## config.mk

```make
export PLATFORM = asap7
export DESIGN_NAME = ddr_cmd_monitor
export DESIGN_NICKNAME = d
export VERILOG_FILES = /design/src/rtl/ddr_cmd_monitor.sv
export SDC_FILE = /design/constraint.sdc
export NUM_CORES = 2
export LEC_CHECK = 0
export ABC_CLOCK_PERIOD_IN_PS = 530
export BUFFER_PORTS_ARGS = -buffer_cell BUFx4_ASAP7_75t_R
export CAP_MARGIN = 20
export CORE_MARGIN = 1.2
export CORE_UTILIZATION = 45
export CORNER = TC
export CTS_BUF_LIST = BUFx4_ASAP7_75t_R
export DETAILED_ROUTE_END_ITERATION = 6
export SLEW_MARGIN = 10
export SYNTH_ARGS = -nofsm -noshare
export SYNTH_HDL_FRONTEND = slang
export SYNTH_SLANG_ARGS = --single-unit
```

## constraint.sdc

```tcl
# times in ps, capacitances in fF
create_clock -name clk -period 530 [get_ports clk]
set_clock_uncertainty 15 [all_clocks]
set_input_delay 79.5 -clock clk [delete_from_list [all_inputs] [get_ports clk]]
set_output_delay 79.5 -clock clk [all_outputs]
set_load 0.5 [all_outputs]
```

## src/rtl/ddr_cmd_monitor.sv

```systemverilog
// ddr_cmd_monitor: passive DDR4 command-bus monitor.
//
// Samples cs_n/act_n/adr/ba/bg on every rising clk edge, decodes the command
// class, tracks per-bank open state and open row, resolves the full row/column
// of each RD/WR and keeps saturating event counters plus a protocol-error flag.
// All outputs are registered on the edge that samples the command.
//
// Ports:
//   clk, rst_n            command clock, async active-low reset
//   cs_n, act_n, adr      command/address pins (adr[ADDR_W-1 -: 3] = RAS/CAS/WE)
//   ba, bg                bank address / bank group; bank index is {ba,bg}
//   cnt_clr               synchronous clear of counters and err_sticky
//   cmd_vld/cmd_type      one-cycle decoded-command pulse and its class
//   bank_idx              {ba,bg} of the last decoded command
//   row_adr/col_adr       resolved row/column of last ACT or RD/WR
//   *_cnt                 saturating event counters (CNT_W bits each)
//   err/err_sticky        protocol-error pulse and sticky flag
//   bank_open             per-bank open bitmap
//   bank_acc_cnt          per-bank RD+WR counters (only with DDR_MON_BANK_CNT_EN)
//
// Build option: define DDR_MON_BANK_CNT_EN to add bank_acc_cnt.

// Per-bank state: open flag, open row and the row most recently closed.
module ddr_cmd_monitor_bank #(
  parameter int ADDR_W = 17
) (
  input  logic              clk,
  input  logic              rst_n,
  input  logic              act,
  input  logic              pre,
  input  logic [ADDR_W-1:0] adr,
  output logic              open,
  output logic [ADDR_W-1:0] open_row,
  output logic              reopen
);
  logic [ADDR_W-1:0] last_row;
  logic              last_vld;

  // Compared against pre-update state, so an ACT that overwrites an open
  // bank still checks the row closed by the previous PRE.
  assign reopen = act && last_vld && (last_row == adr);

  always_ff @(posedge clk or negedge rst_n) begin
    if (!rst_n) begin
      open     <= 1'b0;
      open_row <= '0;
      last_row <= '0;
      last_vld <= 1'b0;
    end else if (act) begin
      open     <= 1'b1;
      open_row <= adr;
    end else if (pre && open) begin
      // PRE to a closed bank leaves last_row untouched.
      open     <= 1'b0;
      last_row <= open_row;
      last_vld <= 1'b1;
    end
  end
endmodule

// Saturating event counter with synchronous clear taking priority.
module ddr_cmd_monitor_cnt #(
  parameter int CNT_W = 32
) (
  input  logic             clk,
  input  logic             rst_n,
  input  logic             clr,
  input  logic             inc,
  output logic [CNT_W-1:0] cnt
);
  always_ff @(posedge clk or negedge rst_n) begin
    if (!rst_n)                cnt <= '0;
    else if (clr)              cnt <= '0;
    else if (inc && !(&cnt))   cnt <= cnt + CNT_W'(1);
  end
endmodule

module ddr_cmd_monitor #(
  parameter int ADDR_W = 17,
  parameter int BA_W   = 2,
  parameter int BG_W   = 2,
  parameter int COL_W  = 10,
  parameter int CNT_W  = 32
) (
  input  logic                          clk,
  input  logic                          rst_n,
  input  logic                          cs_n,
  input  logic                          act_n,
  input  logic [ADDR_W-1:0]             adr,
  input  logic [BA_W-1:0]               ba,
  input  logic [BG_W-1:0]               bg,
  input  logic                          cnt_clr,
  output logic                          cmd_vld,
  output logic [2:0]                    cmd_type,
  output logic [BA_W+BG_W-1:0]          bank_idx,
  output logic [ADDR_W-1:0]             row_adr,
  output logic [COL_W-1:0]              col_adr,
  output logic [CNT_W-1:0]              act_cnt,
  output logic [CNT_W-1:0]              rd_cnt,
  output logic [CNT_W-1:0]              wr_cnt,
  output logic [CNT_W-1:0]              pre_cnt,
  output logic [CNT_W-1:0]              prea_cnt,
  output logic [CNT_W-1:0]              ref_cnt,
  output logic [CNT_W-1:0]              mrs_cnt,
  output logic [CNT_W-1:0]              oth_cnt,
  output logic [CNT_W-1:0]              reopen_cnt,
  output logic [CNT_W-1:0]              err_cnt,
  output logic                          err,
  output logic                          err_sticky,
  output logic [(1<<(BA_W+BG_W))-1:0]   bank_open
`ifdef DDR_MON_BANK_CNT_EN
  ,
  output logic [(1<<(BA_W+BG_W))*CNT_W-1:0] bank_acc_cnt
`endif
);
  localparam int BK_W  = BA_W + BG_W;
  localparam int NB    = 1 << BK_W;
  localparam int NEV   = 10;

  localparam logic [2:0] C_ACT  = 3'd0;
  localparam logic [2:0] C_RD   = 3'd1;
  localparam logic [2:0] C_WR   = 3'd2;
  localparam logic [2:0] C_PRE  = 3'd3;
  localparam logic [2:0] C_PREA = 3'd4;
  localparam logic [2:0] C_REF  = 3'd5;
  localparam logic [2:0] C_MRS  = 3'd6;
  localparam logic [2:0] C_OTH  = 3'd7;

  logic [2:0]        rcw;
  logic              hit;
  logic [2:0]        cls;
  logic [BK_W-1:0]   bk;
  logic [NB-1:0]     sel;
  logic [NB-1:0]     reopen_v;
  logic [ADDR_W-1:0] open_row [NB];
  logic              rw_hit;
  logic              cur_open;
  logic [ADDR_W-1:0] cur_row;
  logic              err_now;
  logic [NEV-1:0]    ev;
  logic [CNT_W-1:0]  cnt_q [NEV];

  assign rcw = adr[ADDR_W-1 -: 3];
  assign bk  = {ba, bg};

  // Decode. An X/Z on cs_n makes the if-condition non-true, so it falls
  // through as a deselect in simulation.
  always_comb begin
    hit = 1'b0;
    cls = C_OTH;
    if (!cs_n) begin
      hit = 1'b1;
      if (!act_n) cls = C_ACT;
      else begin
        case (rcw)
          3'b000:  cls = C_MRS;
          3'b001:  cls = C_REF;
          3'b010:  cls = adr[10] ? C_PREA : C_PRE;
          3'b100:  cls = C_WR;
          3'b101:  cls = C_RD;
          3'b111:  hit = 1'b0;   // NOP
          default: cls = C_OTH;
        endcase
      end
    end
  end

  for (genvar i = 0; i < NB; i++) begin : g_bank
    assign sel[i] = (bk == BK_W'(i));
    ddr_cmd_monitor_bank #(.ADDR_W(ADDR_W)) u_bank (
      .clk      (clk),
      .rst_n    (rst_n),
      .act      (hit && (cls == C_ACT) && sel[i]),
      .pre      (hit && (((cls == C_PRE) && sel[i]) || (cls == C_PREA))),
      .adr      (adr),
      .open     (bank_open[i]),
      .open_row (open_row[i]),
      .reopen   (reopen_v[i])
    );
  end

  assign rw_hit   = hit && ((cls == C_RD) || (cls == C_WR));
  assign cur_open = bank_open[bk];
  assign cur_row  = open_row[bk];

  assign err_now = hit && (((cls == C_ACT) && cur_open) ||
                           (((cls == C_RD) || (cls == C_WR)) && !cur_open) ||
                           ((cls == C_REF) && (|bank_open)));

  // Events 0..7 follow the cmd_type encoding; 8 = reopen, 9 = error.
  for (genvar k = 0; k < 8; k++) begin : g_ev
    assign ev[k] = hit && (cls == 3'(k));
  end
  assign ev[8] = |reopen_v;
  assign ev[9] = err_now;

  for (genvar k = 0; k < NEV; k++) begin : g_cnt
    ddr_cmd_monitor_cnt #(.CNT_W(CNT_W)) u_cnt (
      .clk   (clk),
      .rst_n (rst_n),
      .clr   (cnt_clr),
      .inc   (ev[k]),
      .cnt   (cnt_q[k])
    );
  end

  assign act_cnt    = cnt_q[0];
  assign rd_cnt     = cnt_q[1];
  assign wr_cnt     = cnt_q[2];
  assign pre_cnt    = cnt_q[3];
  assign prea_cnt   = cnt_q[4];
  assign ref_cnt    = cnt_q[5];
  assign mrs_cnt    = cnt_q[6];
  assign oth_cnt    = cnt_q[7];
  assign reopen_cnt = cnt_q[8];
  assign err_cnt    = cnt_q[9];

`ifdef DDR_MON_BANK_CNT_EN
  for (genvar i = 0; i < NB; i++) begin : g_acc
    ddr_cmd_monitor_cnt #(.CNT_W(CNT_W)) u_acc (
      .clk   (clk),
      .rst_n (rst_n),
      .clr   (cnt_clr),
      .inc   (rw_hit && sel[i]),
      .cnt   (bank_acc_cnt[i*CNT_W +: CNT_W])
    );
  end
`endif

  always_ff @(posedge clk or negedge rst_n) begin
    if (!rst_n) begin
      cmd_vld    <= 1'b0;
      cmd_type   <= '0;
      bank_idx   <= '0;
      row_adr    <= '0;
      col_adr    <= '0;
      err        <= 1'b0;
      err_sticky <= 1'b0;
    end else begin
      cmd_vld <= hit;
      err     <= err_now;
      if (cnt_clr)      err_sticky <= 1'b0;
      else if (err_now) err_sticky <= 1'b1;
      if (hit) begin
        cmd_type <= cls;
        bank_idx <= bk;
      end
      if (hit && (cls == C_ACT)) begin
        row_adr <= adr;
      end else if (rw_hit) begin
        // Access to a closed bank has no valid row: flag it with all-ones.
        row_adr <= cur_open ? cur_row : '1;
        col_adr <= adr[COL_W-1:0];
      end
    end
  end
endmodule

```

==> results.txt <==
Post-Layout Cell Count - 6934
Post-route cell area - 850 um^2
Comb pwr share - 23.6%
Gate Count Post-Synth - 5000
Total track usage - 13.4%
Switching Power - 0.00167 W
WP depth - 8
Fin crit share - 97.0%
Wire length on M4 - 2860 um
Wire length on M3 - 9870 um
Area Overhead vs Synth - 17.0%
Vias/cell - 7.80
Die footprint - 0.00181 mm^2
Initial DRC Count - 1225
Core area - 0.00160 mm^2
Pre-CTS setup slack - -5.70 ps
Largest net degree at the start of global routing - 127
Clock slew seen by the registers of the worst setup and hold paths - 18 ps
Pint - 0.00359 W
Fmax - 1.95 GHz
Yosys warns - 1
Required time worst endpoint - 623 ps
Row cnt - 148
GP Congestion - 0.612
WL/cell - 2.99 um
Cell family with most CP delay - simple AND/OR/NAND/NOR gates
Ys async rst share - 100%
First-pass GRT wire length - 29600 um
Power Density - 6180 mW/mm^2
Status - complete, no violations
Max-cap viol count - 0
Num ports - 399
Final slew viol count - 0
Slew Limit Headroom - 17.9%
Worst-margin pin slew - 263 ps
Fin crit period - 514 ps
Syn Area/Cell - 0.145 um^2
Clk buf depth - 3
Crit-path cells - OR4x2 -> OR4x1 -> OR5x1 -> OR3x1 -> OR5x1 -> NAND2x2 -> OR4x1 -> OA211x2
Vias - 54100
Multi-input gate area - 323 um^2
FF/Latch Area - 354 um^2
Startpoint types - register
CP max FO - 17
Dpl cells - 6585
Wl on M2 - 7490 um
TritonCTS clock tree - built
PortBufs - 398
WP data arrival - 607 ps
DP Area - 817 um^2
#FFs+latches synth - 933
Max H-tree Level - 4
Antenna diode count - 0
FILL cells - 8554
Ys flop type - DFFASRHQNx1
Final #Nets - 6464
Worst Reg2Reg Path Length in Cells - 8
Detailed Route WL - 20800 um
Worst Setup End Kind - register
Die width - 42.6 um
Die Height - 42.6 um
Antenna viol nets, final - 0
Min-delay worst type - primary input to register
Sw Share - 31.7%
Gr ovfl total - 0
Post-CTS Setup Bufs - 0
Share of cells above drive strength 1 - 32.1%
Drt first pass iters - 4
Kind of critical path - register to register
Seq/Total Area, Yosys - 48.7%
Final setup viols - 0
Clock root buffer master - BUFx4
Buffers & Inverters on Critical Path - 0
Drt drc - 0
Max stage delay cell, worst path - OR5x1
TritonCTS buffer count - 169
Clock share of power - 31.9%
Final setup margin - 15.9 ps
Worst-skew pair later-pin latency - 134 ps
RSZ-0062 raised after global routing - false
Leak - 656 nW
Final Power - 0.00526 W
Initial Util - 45.3%
Clock tree sinks - 933
Register share of total power - 44.5%
Hold Vio Cnt, Final - 0
Crit-path max cell delay - 82 ps
Hpwl dp - 14800 um
Vias in the first global route - 46000
Hold-critical path depth - 4
Synthesized area - 726 um^2
Worst VDD drop - 2.36 mV
Cell variety after synth - 42
==> tightest hold or removal path: cells and delay by family <==
family / cells / cell delay (ps)
AOI/OAI and AO/OA: 1 / 21
buffers and inverters: 3 / 81
==> Yosys cell counts, types with 2 or more instances <==
cell type / instances / share of area [%]
OA22x2: 3 / 0.060
XNOR2x2: 254 / 5.6
AO221x1: 25 / 0.50
OAI21x1: 68 / 1.1
NOR3x1: 8 / 0.18
OR2x2: 114 / 1.4
AND5x1: 9 / 0.14
AND2x2: 274 / 3.3
OR5x1: 45 / 0.72
INVx1: 577 / 3.5
BUFx3: 22 / 0.26
AOI21x1: 154 / 2.5
OR3x1: 248 / 3.0
OR4x1: 128 / 1.8
AO32x1: 8 / 0.13
XOR2x2: 4 / 0.088
OA33x2: 24 / 0.48
OA211x2: 159 / 2.6
AOI211x1: 8 / 0.19
NAND2x1: 512 / 6.2
DFFASRHQNx1: 933 / 49
BUFx2: 310 / 3.1
AO222x2: 4 / 0.096
AO21x1: 277 / 3.3
BUFx6f: 2 / 0.040
NOR2x1: 227 / 2.7
AND3x1: 225 / 2.7
OAI22x1: 29 / 0.58
NAND3x1: 3 / 0.066
OA21x2: 292 / 4.1
NAND2x2: 2 / 0.040
AO22x1: 21 / 0.38
OA222x2: 3 / 0.072
AND4x1: 18 / 0.25
AOI22x1: 3 / 0.060
==> stage by stage <==
stage          TNS (ps)  hold slack, ps  util [%]
2_1_floorplan         0            37.5         -
6_report              0            21.5      53.0
3_3_place_gp      -9.43            39.5      51.0
4_1_cts               0           0.170      52.9
5_1_grt               0            1.59      53.0
3_5_place_dp      -78.0            39.3      51.0
==> cell type report <==
type	instances	share of cell area (%)
Sequential cell	933	41.6
Multi-Input combinational cell	3155	38.0
Timing Repair Buffer	669	8.01
Tie cell	933	4.80
Clock buffer	255	3.06
Inverter	577	2.98
Tap cell	371	1.27
Clock inverter	41	0.304
==> what timing repair did <==
item | CTS | global route
endpoints found under the hold margin | 218 | 13
endpoints found under the setup margin | 0 | 1
hold buffers | 43 | 9
==> layer usage <==
layer | vias up | global-route usage, % | part of all wire (%)
M7 | - | 0 | 0
M6 | 0 | 0 | 0
M5 | 0 | 2.40 | 2.6
M4 | 522 | 4.95 | 14
M3 | 3956 | 26.3 | 48
M2 | 31000 | 32.4 | 36
M1 | 18600 | - | -
==> power groups by stage <==
stage	combinational, W	clock, W	sequential (W)
2_1_floorplan	0.000979	0	0.00233
3_5_place_dp	0.00122	0	0.00238
4_1_cts	0.00123	0.00168	0.00233
6_report	0.00124	0.00167	0.00234
3_3_place_gp	0.00121	0	0.00238
5_1_grt	0.00129	0.00177	0.00235
==> flip-flops by register name, summed over array words and instances (netlist names) <==
signal / flops
col_adr: 10
g_bank.u_bank.open_row: 272
err: 1
g_bank.u_bank.last_vld: 16
bank_idx: 4
cmd_vld: 1
err_sticky: 1
cmd_type: 3
row_adr: 17
g_cnt.u_cnt.cnt: 320
g_bank.u_bank.open: 16
g_bank.u_bank.last_row: 272
==> layout by cell type (no fill, tap or decap), types with 4 or more instances in the layout <==
| cell type | n |
|---|---|
| XOR2x2 | 4 |
| NAND2x1 | 512 |
| XNOR2x2 | 254 |
| OA211x2 | 159 |
| OR4x1 | 128 |
| OA21x2 | 292 |
| AO222x2 | 4 |
| OAI21x1 | 68 |
| INVx2 | 35 |
| BUFx3 | 157 |
| AND4x1 | 18 |
| BUFx10 | 5 |
| BUFx4 | 651 |
| AND2x2 | 274 |
| AO32x1 | 8 |
| AOI21x1 | 154 |
| DFFASRHQNx1 | 933 |
| AO21x1 | 277 |
| INVx1 | 575 |
| NOR3x1 | 8 |
| NOR2x1 | 227 |
| BUFx6f | 56 |
| BUFx2 | 51 |
| OR5x1 | 45 |
| OR3x1 | 248 |
| AND3x1 | 225 |
| OA33x2 | 24 |
| TIEHIx1 | 933 |
| OAI22x1 | 29 |
| AO22x1 | 21 |
| AO221x1 | 25 |
| AND5x1 | 9 |
| AOI211x1 | 8 |
| OR2x2 | 114 |
==> kinds of logic (layout without fill, tap and decap cells) <==
family | count (synthesis) | after routing | share of synthesized area [%]
and+or+nand+nor | 1817 | 1817 | 22.5
AOI/OAI and AO/OA | 1080 | 1080 | 16.2
DFF | 933 | 933 | 48.7
buffers and inverters | 911 | 1542 | 6.89
xor gates and xnor gates | 258 | 258 | 5.70
other | 1 | 933 | 0.00602
==> final timing paths <==
check | startpoint | to | slack [ps]
min in group asynchronous | rst_n | g_cnt[2].u_cnt.cnt[9] | 23
max in group asynchronous | rst_n | g_bank[14].u_bank.open_row[13] | 335
max | g_cnt[9].u_cnt.cnt[2] | g_cnt[9].u_cnt.cnt[30] | 16
min reg2reg | g_bank[2].u_bank.last_vld | g_bank[2].u_bank.last_vld | 39
min | adr[12] | g_bank[14].u_bank.open_row[12] | 22
max reg2reg | g_cnt[9].u_cnt.cnt[2] | g_cnt[9].u_cnt.cnt[30] | 16
Power figures use the tool's default switching activity.
